File: src/rtl/reset_sequencer_pkg.sv
// Shared types and width helpers for the reset sequencer.
package reset_seq_pkg;

  typedef enum logic [2:0] {
    LOCK_WAIT,
    DELAY,
    READY,
    RUN,
    HOLD
  } state_t;

  function automatic int clog2_min1(input int n);
    int w;
    w = $clog2(n);
    return (w < 1) ? 1 : w;
  endfunction

  function automatic int max3(input int a, input int b, input int c);
    int m;
    m = (a > b) ? a : b;
    return (m > c) ? m : c;
  endfunction

endpackage

File: src/rtl/reset_sequencer_if.sv
// Control/status bundle between the reset sequencer and the subsystems it releases.
interface reset_sequencer_if #(
  parameter int NUM_STAGES = 3
);
  localparam int SW = reset_seq_pkg::clog2_min1(NUM_STAGES);

  logic                  sw_reset_req;
  logic [NUM_STAGES-1:0] stage_ready;
  logic [NUM_STAGES-1:0] stage_sreset;
  logic                  all_done;
  logic [SW-1:0]         cur_stage;
  logic                  seq_error;

  modport master (
    input  sw_reset_req,
    input  stage_ready,
    output stage_sreset,
    output all_done,
    output cur_stage,
    output seq_error
  );

  modport slave (
    output sw_reset_req,
    output stage_ready,
    input  stage_sreset,
    input  all_done,
    input  cur_stage,
    input  seq_error
  );

endinterface

File: src/rtl/reset_sequencer_bit_sync.sv
// Two-flop synchroniser for a single asynchronous level signal.
module bit_sync (
  input  logic clk,
  input  logic areset,
  input  logic d,
  output logic q
);

  logic meta_q;
  logic sync_q;

  always_ff @(posedge clk or posedge areset) begin
    if (areset) begin
      meta_q <= 1'b0;
      sync_q <= 1'b0;
    end else begin
      meta_q <= d;
      sync_q <= meta_q;
    end
  end

  assign q = sync_q;

endmodule

File: src/rtl/reset_sequencer.sv
// Releases per-subsystem synchronous resets in index order after a filtered PLL lock,
// and reasserts them all together on lock loss or software request.
module reset_sequencer
  import reset_seq_pkg::*;
#(
  parameter int NUM_STAGES    = 3,
  parameter int LOCK_FILTER   = 16,
  parameter int STAGE_DELAY   = 100,
  parameter int READY_TIMEOUT = 0
) (
  input  logic              clk,
  input  logic              areset,
  input  logic              pll_lock,
  reset_sequencer_if.master bus
);

  localparam int SW = clog2_min1(NUM_STAGES);
  localparam int CW = clog2_min1(max3(LOCK_FILTER, STAGE_DELAY, READY_TIMEOUT) + 1);

  localparam logic [CW-1:0] FILTER_LAST  = CW'(LOCK_FILTER - 1);
  localparam logic [CW-1:0] DELAY_LAST   = CW'(STAGE_DELAY - 1);
  localparam logic [CW-1:0] TIMEOUT_LAST = (READY_TIMEOUT > 0) ? CW'(READY_TIMEOUT - 1) : '0;
  localparam logic [SW-1:0] STAGE_LAST   = SW'(NUM_STAGES - 1);
  localparam logic [CW-1:0] CTR_MAX      = '1;

  state_t                state_q, state_d;
  logic [CW-1:0]         ctr_q, ctr_d;
  logic [SW-1:0]         stage_q, stage_d;
  logic [NUM_STAGES-1:0] sreset_q, sreset_d;
  logic                  all_done_q, all_done_d;
  logic                  seq_error_q, seq_error_d;

  logic                  lock_s;
  logic [NUM_STAGES-1:0] stage_sel;
  logic                  ready_k;
  logic [CW-1:0]         ctr_inc;
  logic                  lock_lost;
  logic                  sw_accept;
  logic                  timeout_hit;

  bit_sync u_lock_sync (
    .clk    (clk),
    .areset (areset),
    .d      (pll_lock),
    .q      (lock_s)
  );

  for (genvar gi = 0; gi < NUM_STAGES; gi++) begin : g_sel
    assign stage_sel[gi] = (stage_q == SW'(gi));
  end

  assign ready_k   = |(bus.stage_ready & stage_sel);
  assign ctr_inc   = (ctr_q == CTR_MAX) ? ctr_q : ctr_q + CW'(1);
  // Lock loss outranks a software request arriving in the same cycle.
  assign lock_lost = (state_q != LOCK_WAIT) && !lock_s;
  assign sw_accept = (state_q != LOCK_WAIT) && lock_s && bus.sw_reset_req;

  always_ff @(posedge clk or posedge areset) begin
    if (areset) begin
      state_q     <= LOCK_WAIT;
      ctr_q       <= '0;
      stage_q     <= '0;
      sreset_q    <= '1;
      all_done_q  <= 1'b0;
      seq_error_q <= 1'b0;
    end else begin
      state_q     <= state_d;
      ctr_q       <= ctr_d;
      stage_q     <= stage_d;
      sreset_q    <= sreset_d;
      all_done_q  <= all_done_d;
      seq_error_q <= seq_error_d;
    end
  end

  // One shared counter: filter in LOCK_WAIT, delay in DELAY/HOLD, timeout in READY.
  always_comb begin
    state_d = state_q;
    ctr_d   = ctr_q;
    stage_d = stage_q;
    if (lock_lost) begin
      state_d = LOCK_WAIT;
      ctr_d   = '0;
      stage_d = '0;
    end else if (sw_accept) begin
      state_d = HOLD;
      ctr_d   = '0;
      stage_d = '0;
    end else begin
      case (state_q)
        LOCK_WAIT: begin
          if (!lock_s) begin
            ctr_d = '0;
          end else if (ctr_q == FILTER_LAST) begin
            state_d = DELAY;
            ctr_d   = '0;
            stage_d = '0;
          end else begin
            ctr_d = ctr_inc;
          end
        end
        DELAY: begin
          if (ctr_q == DELAY_LAST) begin
            state_d = READY;
            ctr_d   = '0;
          end else begin
            ctr_d = ctr_inc;
          end
        end
        READY: begin
          if (ready_k) begin
            ctr_d = '0;
            if (stage_q == STAGE_LAST) begin
              state_d = RUN;
            end else begin
              state_d = DELAY;
              stage_d = stage_q + SW'(1);
            end
          end else begin
            ctr_d = ctr_inc;
          end
        end
        RUN: begin
          ctr_d = '0;
        end
        HOLD: begin
          if (ctr_q == DELAY_LAST) begin
            state_d = DELAY;
            ctr_d   = '0;
          end else begin
            ctr_d = ctr_inc;
          end
        end
        default: begin
          state_d = LOCK_WAIT;
          ctr_d   = '0;
          stage_d = '0;
        end
      endcase
    end
  end

  assign timeout_hit = (READY_TIMEOUT != 0) && (state_q == READY) && (state_d == READY)
                       && (ctr_q >= TIMEOUT_LAST);

  always_comb begin
    sreset_d    = sreset_q;
    all_done_d  = (state_d == RUN);
    seq_error_d = seq_error_q;
    if (state_d == LOCK_WAIT || state_d == HOLD) begin
      sreset_d = '1;
    end else if (state_d == RUN) begin
      sreset_d = '0;
    end else if (state_q == DELAY && state_d == READY) begin
      sreset_d = sreset_q & ~stage_sel;
    end
    if (sw_accept) begin
      seq_error_d = 1'b0;
    end else if (timeout_hit) begin
      seq_error_d = 1'b1;
    end
  end

  // A stage may only be out of reset if every lower-index stage is too.
  for (genvar gi = 1; gi < NUM_STAGES; gi++) begin : g_mono
    assert property (@(posedge clk) disable iff (areset) !sreset_q[gi] |-> !sreset_q[gi-1]);
  end

  assign bus.stage_sreset = sreset_q;
  assign bus.all_done     = all_done_q;
  assign bus.cur_stage    = stage_q;
  assign bus.seq_error    = seq_error_q;

endmodule

File: src/flat_wrapper.sv
// flat-port wrapper written by rule: the top's interface ports become plain ports
module reset_sequencer_flat import reset_seq_pkg::*;
#(
  parameter int NUM_STAGES    = 3,
  parameter int LOCK_FILTER   = 16,
  parameter int STAGE_DELAY   = 100,
  parameter int READY_TIMEOUT = 0
)
  (clk, areset, pll_lock, bus_sw_reset_req, bus_stage_ready, bus_stage_sreset, bus_all_done, bus_cur_stage, bus_seq_error);
  reset_sequencer_if #(.NUM_STAGES(NUM_STAGES)) bus_i ();
  input  logic clk;
  input  logic areset;
  input  logic pll_lock;
  input wire logic [$bits(bus_i.sw_reset_req)-1:0] bus_sw_reset_req;
  input wire logic [$bits(bus_i.stage_ready)-1:0] bus_stage_ready;
  output wire logic [$bits(bus_i.stage_sreset)-1:0] bus_stage_sreset;
  output wire logic [$bits(bus_i.all_done)-1:0] bus_all_done;
  output wire logic [$bits(bus_i.cur_stage)-1:0] bus_cur_stage;
  output wire logic [$bits(bus_i.seq_error)-1:0] bus_seq_error;
  assign bus_i.sw_reset_req = bus_sw_reset_req;
  assign bus_i.stage_ready = bus_stage_ready;
  assign bus_stage_sreset = bus_i.stage_sreset;
  assign bus_all_done = bus_i.all_done;
  assign bus_cur_stage = bus_i.cur_stage;
  assign bus_seq_error = bus_i.seq_error;
  reset_sequencer #(.NUM_STAGES(NUM_STAGES), .LOCK_FILTER(LOCK_FILTER), .STAGE_DELAY(STAGE_DELAY), .READY_TIMEOUT(READY_TIMEOUT)) u_core (.clk(clk), .areset(areset), .pll_lock(pll_lock), .bus(bus_i));
endmodule
File: config.mk
export PLATFORM = ihp-sg13g2
export DESIGN_NAME = reset_sequencer_flat
export DESIGN_NICKNAME = d
export VERILOG_FILES = /design/src/rtl/reset_sequencer_pkg.sv /design/src/rtl/reset_sequencer_if.sv /design/src/rtl/reset_sequencer_bit_sync.sv /design/src/rtl/reset_sequencer.sv /design/src/flat_wrapper.sv
export SDC_FILE = /design/constraint.sdc
export NUM_CORES = 1
export LEC_CHECK = 0
export CAP_MARGIN = 10
export CORE_AREA = 20 20 83 86
export CTS_CLUSTER_SIZE = 4
export DETAILED_ROUTE_END_ITERATION = 12
export DIE_AREA = 0 0 103 106
export DONT_BUFFER_PORTS = 1
export GPL_ROUTABILITY_DRIVEN = 0
export HOLD_SLACK_MARGIN = 0.1
export MAX_ROUTING_LAYER = Metal4
export PLACE_DENSITY = 0.61
export RECOVER_POWER = 50
export SYNTH_ARGS = -nofsm -noshare
export SYNTH_HDL_FRONTEND = slang
export SYNTH_HIERARCHICAL = 1
export SYNTH_SLANG_ARGS = --single-unit
File: constraint.sdc
create_clock -name clk -period 2.6 [get_ports clk]
set_input_delay 0.26 -clock clk [delete_from_list [all_inputs] [get_ports clk]]
set_output_delay 0.26 -clock clk [all_outputs]
set_load 0.02 [all_outputs]
# Word-level counts from Yosys, hierarchy flattened
# Cells that the tools add are included.
# totals
reg_bits	19
out_inout_bits	7
elab_cells	73
# classes
add_sub_neg	2
reduce_logical	15
n_mux	28
eq_ne	17
n_bitwise	3
# ops
cell	n
$mux 7	7
$mux 3	10
$pmux 7 s3	1
$pmux 3 s5	1
$eq 7x7->1 const B	2
$mux 2	7
$eq 3x2->1 const B	4
$ne 4x1->1 const B	2
$add 7x1->7 const B	1
$eq 7x4->1 const B	1
$and 3x3->3	2
$eq 3x3->1 const B	2
$logic_not 3->1	2
$pmux 2 s3	1
$reduce_bool 3->1	2
$reduce_or 3->1	2
$reduce_and 5->1	1
$logic_and 1x1->1	4
$ne 4x2->1 const B	1
$ne 4x4->1 const B	1
$eq 3x1->1 const B	1
$ne 3x1->1 const B	1
$not 3->3	1
$add 2x1->2 const B	1
7 further kinds	7

# Depth between registers and ports, before layout
# Gate-level depths: netlist of run 1.
# depth
word_depth	12
mapped_depth	6

# Modules after synthesis
# Netlist of run 1, hierarchy kept.
# by_module_without_submodules
module	area_each_um2	instances	cells_each
reset_sequencer	1752.7	1	118
bit_sync	105.2	1	3

# Worst setup path before layout of run 1
# Ideal clock, no wire load.
# synth_path
path_kind	flip-flop to flip-flop
from	register u_core.stage_q[0], in the netlist u_core/bus.cur_stage[0]
to	register u_core.ctr_q[4]
stages_incl_launch_ff	6
path_buffers	0
t_arrival_ns	1.017
setup_slack_ns	1.445
required_time_ns	2.462
period_less_slack_ns	1.155
path_cell_list	dfrbpq_1 -> mux2_1 -> a22oi_1 -> and3_1 -> o21ai_1 -> a221oi_1
# synth_between
elab_chain_cells	7
# synth_rtl
element	line_no	text
from (decl)	reset_sequencer.sv:28	logic [SW-1:0] stage_q, stage_d;
from (signal assigned)	reset_sequencer.sv:69	stage_q <= stage_d;
$eq 2x1->1 (tied with other cells)	reset_sequencer.sv:49	assign stage_sel[gi] = (stage_q == SW'(gi));
$and 3x3->3 *	reset_sequencer.sv:52	assign ready_k = |(bus.stage_ready & stage_sel);
$reduce_or 3->1 *	reset_sequencer.sv:52	
$mux 7 *	reset_sequencer.sv:111	if (ready_k) begin
$pmux 7 s3 *	reset_sequencer.sv:90	case (state_q)
$mux 7 *	reset_sequencer.sv:85	end else if (sw_accept) begin
$mux 7 *	reset_sequencer.sv:81	if (lock_lost) begin
via u_core.ctr_d[4]	reset_sequencer.sv:27	logic [CW-1:0] ctr_q, ctr_d;
to (signal assigned)	reset_sequencer.sv:68	ctr_q <= ctr_d;
to (decl)	reset_sequencer.sv:27	
# Mark *: on every way through the listed nets, which the timed path passes. The rest lies on a longest branch.
# A chain may end at the register's enable or synchronous reset.

# Worst setup path in the final report of run 1
# layout_path
from	register u_core.stage_q[1], in the netlist u_core/bus.cur_stage[1]
to	register u_core.sreset_q[0], in the netlist u_core/bus.stage_sreset[0]
# layout_between
elab_chain_cells	10
# layout_rtl
element	line_no	text
$eq 2x1->1 (tied with other cells)	reset_sequencer.sv:49	
$and 3x3->3	reset_sequencer.sv:52	
$reduce_or 3->1	reset_sequencer.sv:52	
$mux 3	reset_sequencer.sv:111	
$pmux 3 s5	reset_sequencer.sv:90	
$mux 3	reset_sequencer.sv:85	
$mux 3	reset_sequencer.sv:81	
$eq 3x2->1 (tied with other cells)	reset_sequencer.sv:152	end else if (state_d == RUN) begin
$mux 3 (tied with other cells)	reset_sequencer.sv:152	
$mux 3 / $reduce_bool 3->1 (equally long branches)	-	
to (signal assigned)	reset_sequencer.sv:70	sreset_q <= sreset_d;
to (decl)	reset_sequencer.sv:29	logic [NUM_STAGES-1:0] sreset_q, sreset_d;
# Several ways; a longest one is shown, not always the timed one. The select of a mux whose other input is x is not followed.

==> impl_metrics.yaml, run 1 <==
outcome:
  status: "finished clean"
cts:
  h-tree-depth: 2
  cts_max_path_buffers: 2
  cts_setup_buffers: 0
  numCtsBuffers: 5
  cts_tree: "done"
  clock_latency_ns: 0.20
  root_buffer: "buf_2"
  clkTransAtPathRegs_ns: 0.06
  cts.sinks: 18
job:
  maxCapViolCount: 0
floorplan:
  std_cell_rows: 16
  core_um2: 3770
  fp.dieW_um: 103
  nWellTaps: 0
  initial_core_util: 0.492
  fp.dieH_um: 106
  die_area_um2: 10900
  ios: 14
synth:
  synth_top_cell_by_area: "dfrbpq_1"
  ys_seq_area_frac: 0.475
  synth_top_area_share: 0.475
  postSynthAreaPerCell_um2: 15.4
  synth.cell_area_um2: 1860
  synth_cell_type_count: 32
  yosys-top-cells-area: "dfrbpq_1 47%, a21oi_1 6.3%, nor2_1 4.3%, a221oi_1 3.9%, nand3_1 3.9%"
  synth_seq_cells: 18
  ys_warn_count: 5
  synthesis.instances: 121
  synth_ff_type: "dfrbpq_1"
  syn-num-nets: 128
setup_path:
  r2r-end: "u_core/bus.stage_sreset[0]$_DFFE_PP1P_"
  r2r_start: "u_core/bus.cur_stage[1]$_DFFE_PP0P_"
  cp.required_ns: 2.65
  path_delay_family: "compound AO/OA/AOI/OAI gates"
  cp_data_arrival_time_ns: 1.40
  criticalPathCategory: "flop to flop"
  crit_slowest_cell: "dfrbpq_1"
  r2r_slack_ns: 1.25
  critPathBufInv: 1
  critPathCaptureType: "flop"
  reg2reg_depth: 6
  max_stage_delay_ns: 0.25
  cp_max_fo: 8
  start_kind: "flop"
  path_cells: "buf_1 > nor2b_1 > a22oi_1 > o21ai_1 > nor2_1 > a221oi_1"
detailed_routing:
  via_per_inst: 6.51
  wl_metal3_mm: 1.36
  ant_nets: 0
  drt_pass1_iterations: 6
  wl_metal4_um: 72
  vias: 853
  drc: 0
  routed_wl_mm: 3.05
  wl_per_cell_um: 23.3
  metal2_length_mm: 1.62
  drt_iter0_markers: 75
global_route:
  grt_overflow: 0
  grt_pass1_wl_mm: 5.04
  grt_pass1_vias: 828
  grt_antenna_before_repair: 0
  grt_usage: 0.0612
  grt_max_degree: 9
min_path:
  hp-start: "bus_sw_reset_req"
  hold_path.class: "input pin to flop"
  hold_depth: 2
  holdPathEnd: "u_core/state_q[2]$_DFF_PP0_"
sta:
  slew_headroom: 0.899
  setup_ws_ns: 1.25
  rsz0062_at_grt: "no"
  period_minus_slack_ns: 1.35
  drv_fanout: 0
  slew_viol_final: 0
  tns_ns: 0
  hold_viol: 0
  setup_viol: 0
  fmax_mhz: 740
  fin_worst_skew_ns: 0.0112
  tightest_slew_ns: 0.253
  fin_crit_sh: 0.520
  timing.hold.ws_ns: 0.150
finish:
  finalNonFillerCells: 131
  fin_nets: 138
  fin_area_um2: 1930
  drive_gt1_frac: 0.0687
  fin_util: 0.513
  area_growth_pct: 4.10
  antenna_cells: 0
placed_design:
  place.detailed.hpwl_mm: 2.39
  io_buffers: 0
  place_area_um2: 1860
  post-place-ws_ns: 1.25
  dpl.cell_count: 123
power_and_ir_drop:
  vdd_drop_max_uv: 1750
  power_density_nw_per_um2: 273
  total_power_mw: 0.527
  p_leak_nw: 120
## registers in the layout (all words and copies together), names as in the netlist
| signal | count |
|---|---|
| u_core/u_lock_sync/meta_q | 1 |
| u_core/bus.cur_stage | 2 |
| u_core/u_lock_sync/q | 1 |
| u_core/bus.stage_sreset | 3 |
| u_core/state_q | 3 |
| u_core/ctr_q | 7 |
| u_core/bus.all_done | 1 |
## report_power, final
| part | internal, mW | switching [mW] |
|---|---|---|
| sequential | 0.387 | 0.00938 |
| clock | 0.0405 | 0.0626 |
| combinational | 0.0133 | 0.0141 |
| total | 0.441 | 0.0862 |
## final cells by class
cell class              instances  area [µm²]
tie cells                       1        7.26
clock inverters                 2        10.9
multi-input cells              86         865
clock buffers                   5        45.4
fillers                       229        1840
flip-flops and latches         18         882
repair buffers                  6        52.6
inverters                      13        70.8
## synthesized netlist by cell type, types with 3 or more instances
master,count
a221oi_1,5
nor2_1,11
nand2b_1,4
nand3_1,8
and3_1,3
or2_1,3
nor3_1,6
nand2_1,4
inv_1,12
a21oi_1,13
dfrbpq_1,18
o21ai_1,8
## per-layer routing
metal | up-vias | global-route usage | part of all wire
Metal2 | 374 | 0.113 | 0.53
Metal4 | 0 | 0 | 0.024
Metal1 | 456 | - | -
Metal3 | 23 | 0.0678 | 0.44
Metal5 | - | - | 0
## cells in the final DEF, fill, tap and decap left out, drive strengths merged, types with 3 or more instances in the layout
cell type / n
nor2: 12
inv: 15
or2: 3
nand2b: 4
o21ai: 8
and3: 3
buf: 10
nand3: 8
nand2: 4
dfrbpq: 18
nor2b: 3
a221oi: 5
nor3: 7
a21oi: 13
## worst max-delay path by stage
stage                                                   start                                      to  slack (ns)  depth (start not counted)
after floorplan           u_core/bus.cur_stage[0]$_DFFE_PP0P_               u_core/ctr_q[4]$_DFF_PP0_        1.44                          5
after global placement    u_core/bus.cur_stage[0]$_DFFE_PP0P_  u_core/bus.stage_sreset[1]$_DFFE_PP1P_        1.28                          5
after detailed placement  u_core/bus.cur_stage[0]$_DFFE_PP0P_               u_core/ctr_q[4]$_DFF_PP0_        1.25                          5
after CTS                 u_core/bus.cur_stage[0]$_DFFE_PP0P_  u_core/bus.stage_sreset[2]$_DFFE_PP1P_        1.24                          5
after global routing      u_core/bus.cur_stage[1]$_DFFE_PP0P_  u_core/bus.stage_sreset[0]$_DFFE_PP1P_        1.08                          6
final                     u_core/bus.cur_stage[1]$_DFFE_PP0P_  u_core/bus.stage_sreset[0]$_DFFE_PP1P_        1.25                          6
## repair_timing
action	CTS	global route
endpoints found under the hold margin	1	0
gates resized for setup	0	0
hold buffers	1	0
## kinds of logic (layout without fill, tap and decap cells)
| logic type | Yosys count | after routing | synth area share |
|---|---|---|---|
| and+or+nand+nor | 53 | 53 | 0.270 |
| AOI/OAI and AO/OA | 29 | 29 | 0.161 |
| muxes | 2 | 2 | 0.0195 |
| buffers and inverters | 16 | 26 | 0.0557 |
| xor gates and xnor gates | 2 | 2 | 0.0156 |
| other | 1 | 1 | 0.00391 |
| DFF | 18 | 18 | 0.475 |
Note: power is estimated with default switching activity, not from simulation.
==> run 2, diff against run 1 <==
Settings changed: ABC_AREA set to 1, PLACE_DENSITY 0.61 to 0.63.
Clock period 2.6 ns to 1.4 ns, I/O delays scaled along.
==> run 2 against run 1 <==
First-iteration DRC count is 9.3% lower. Sequential share of layout area is 2.5 points lower. Count of clock-buffer cells in the layout stayed put. Combinational power grew to 7.2 times the previous value. Flip-flop and latch count stayed put. Sequential power is 95% higher. Via count is 6.0% higher. Wire length is 0.98% higher. Total power is 120% higher. Non-clock buffer count stayed put. Largest power group unchanged. Highest routed layer unchanged.
==> impl_metrics.yaml, run 2 <==
detailed_routing:
  wl_per_cell_um: 19.8
  drc: 0
  drt_iter0_markers: 68
  ant_nets: 0
  via_per_inst: 5.79
  routed_wl_mm: 3.08
  vias: 904
  drt_pass1_iterations: 4
sta:
  fin_worst_skew_ns: 0.0146
  fmax_mhz: 794
  hold_viol: 0
  slew_headroom: 0.853
  drv_fanout: 0
  setup_ws_ns: 0.141
  tns_ns: 0
  rsz0062_at_grt: "no"
  fin_crit_sh: 0.899
  tightest_slew_ns: 0.369
  period_minus_slack_ns: 1.26
  slew_viol_final: 0
  timing.hold.ws_ns: 0.200
  setup_viol: 0
cts:
  clock_latency_ns: 0.19
  cts_tree: "done"
  root_buffer: "buf_2"
  clkTransAtPathRegs_ns: 0.07
  cts.sinks: 18
  cts_max_path_buffers: 2
  h-tree-depth: 2
  numCtsBuffers: 5
floorplan:
  std_cell_rows: 16
  fp.dieH_um: 106
  die_area_um2: 10900
  nWellTaps: 0
  fp.dieW_um: 103
  core_um2: 3770
  ios: 14
  initial_core_util: 0.511
finish:
  final_common_cell: "inv_1"
  fin_nets: 163
  largest_reg_flops: 7
  drive_gt1_frac: 0.135
  largest-register: "u_core/ctr_q"
  fin_area_um2: 2050
  fin_util: 0.542
  num-fill-cells: 226
  final_cell_mix: "28 x inv_1, 19 x nand2_1, 18 x dfrbpq_1, 16 x nor2_1, 15 x nand3_1"
  antenna_cells: 0
  area_growth_pct: 6.11
global_route:
  grt_antenna_before_repair: 0
  grt_overflow: 0
  grt_max_degree: 9
  grt_pass1_vias: 926
  grt_usage: 0.0610
  grt_pass1_wl_mm: 5.16
setup_path:
  cp_data_arrival_time_ns: 1.34
  start_kind: "flop"
  reg2reg_depth: 9
  cp_max_fo: 5
  criticalPathCategory: "flop to flop"
  critPathCaptureType: "flop"
  cp.required_ns: 1.48
placed_design:
  io_buffers: 0
  post-place-ws_ns: 0.175
  place_area_um2: 1940
  place.detailed.hpwl_mm: 2.39
synth:
  postSynthAreaPerCell_um2: 13.4
  synth_cell_type_count: 22
  synth_common_cells: "25 x inv_1, 19 x nand2_1, 18 x dfrbpq_1"
  synth_top_area_share: 0.457
  synth_top_cell_by_area: "dfrbpq_1"
  synth.cell_area_um2: 1930
  syn-num-nets: 151
  synth_ff_type: "dfrbpq_1"
  synth_most_common_cell: "inv_1"
  synthesis.instances: 144
  ys_warn_count: 5
  synth_seq_cells: 18
  ys_seq_area_frac: 0.457
  yosys-top-cells-area: "dfrbpq_1 46%, nand2_1 7.1%, inv_1 7.1%, nand3_1 7.1%, nor2_1 6.0%"
min_path:
  hold_depth: 0
  hold_path.class: "flop to flop"
power_and_ir_drop:
  power_density_nw_per_um2: 568
  p_leak_nw: 113
  vdd_drop_max_uv: 5170
outcome:
  status: "finished clean"
job:
  maxCapViolCount: 0
## run 2: cell types whose count changed after synthesis, sizes merged, moves of 3 or more
cell / delta
or2: -3
and3: -3
inv: +14
nand2: +24
nand3: +7
nor2: +7
a221oi: -5
a21oi: -4
nand2b: -3
## run 2: kinds of logic after synthesis
group | share of synthesized area
buf+inv | 0.0818
other cells | 0.00376
simple gates | 0.345
compound gates | 0.0969
flops | 0.457
xor+xnor | 0.0151
## run 2: final cells by class
cell class | count | area (µm²) | share of cell area
Sequential cell | 18 | 882 | 0.431
Clock inverter | 2 | 10.9 | 0.00532
Timing Repair Buffer | 6 | 70.8 | 0.0346
Multi-Input combinational cell | 97 | 882 | 0.431
Clock buffer | 5 | 45.4 | 0.0222
Inverter | 27 | 149 | 0.0727
Tie cell | 1 | 7.26 | 0.00355
## run 2: what timing repair did
action | 4_1_cts | 5_1_grt
hold buffers | 3 | 0
setup endpoints to repair | 0 | 0
setup buffers | 0 | 0
hold endpoints to repair | 4 | 0
resized for setup | 0 | 0
## run 2: critical path, cell delays in order (launching register included)
cell and delay [ns]:
dfrbpq_1 0.29, inv_1 0.11, nand3_1 0.07, nand3_1 0.09
nor2_1 0.13, inv_1 0.09, a21o_1 0.16, a21oi_1 0.08
nand3_1 0.09, nand2_1 0.05
## run 2: stage by stage
step / instances / total power [mW]
after floorplan: 144 / 0.933
final: 156 / 1.16
after global placement: 146 / 0.974
after detailed placement: 146 / 0.977
after global routing: 156 / 1.22
after CTS: 156 / 1.17
## run 2: path summary, 6_finish.rpt
path,start,endpoint,slack [ns]
max,u_core/bus.cur_stage[1]$_DFFE_PP0P_,u_core/bus.stage_sreset[2]$_DFFE_PP1P_,0.14
min,u_core/u_lock_sync/meta_q$_DFF_PP0_,u_core/u_lock_sync/q$_DFF_PP0_,0.20
max reg2reg,u_core/bus.cur_stage[1]$_DFFE_PP0P_,u_core/bus.stage_sreset[2]$_DFFE_PP1P_,0.14
min reg2reg,u_core/u_lock_sync/meta_q$_DFF_PP0_,u_core/u_lock_sync/q$_DFF_PP0_,0.20
max in group asynchronous,areset,u_core/u_lock_sync/q$_DFF_PP0_,0.89
min in group asynchronous,areset,u_core/bus.cur_stage[0]$_DFFE_PP0P_,0.34
## run 2: layer usage
| metal | vias to the layer above | GRT usage | wire, µm |
|---|---|---|---|
| Metal4 | 0 | 0 | 49 |
| Metal2 | 401 | 0.0989 | 1510 |
| Metal3 | 12 | 0.0777 | 1520 |
| Metal1 | 491 | - | - |
| Metal5 | - | - | 0 |
## run 2: report_power, final
| part | switching (mW) | total (mW) | internal, mW |
|---|---|---|---|
| Clock | 0.115 | 0.190 | 0.0753 |
| Sequential | 0.0227 | 0.774 | 0.752 |
| Combinational | 0.129 | 0.198 | 0.0685 |
| Total | 0.267 | 1.16 | 0.895 |
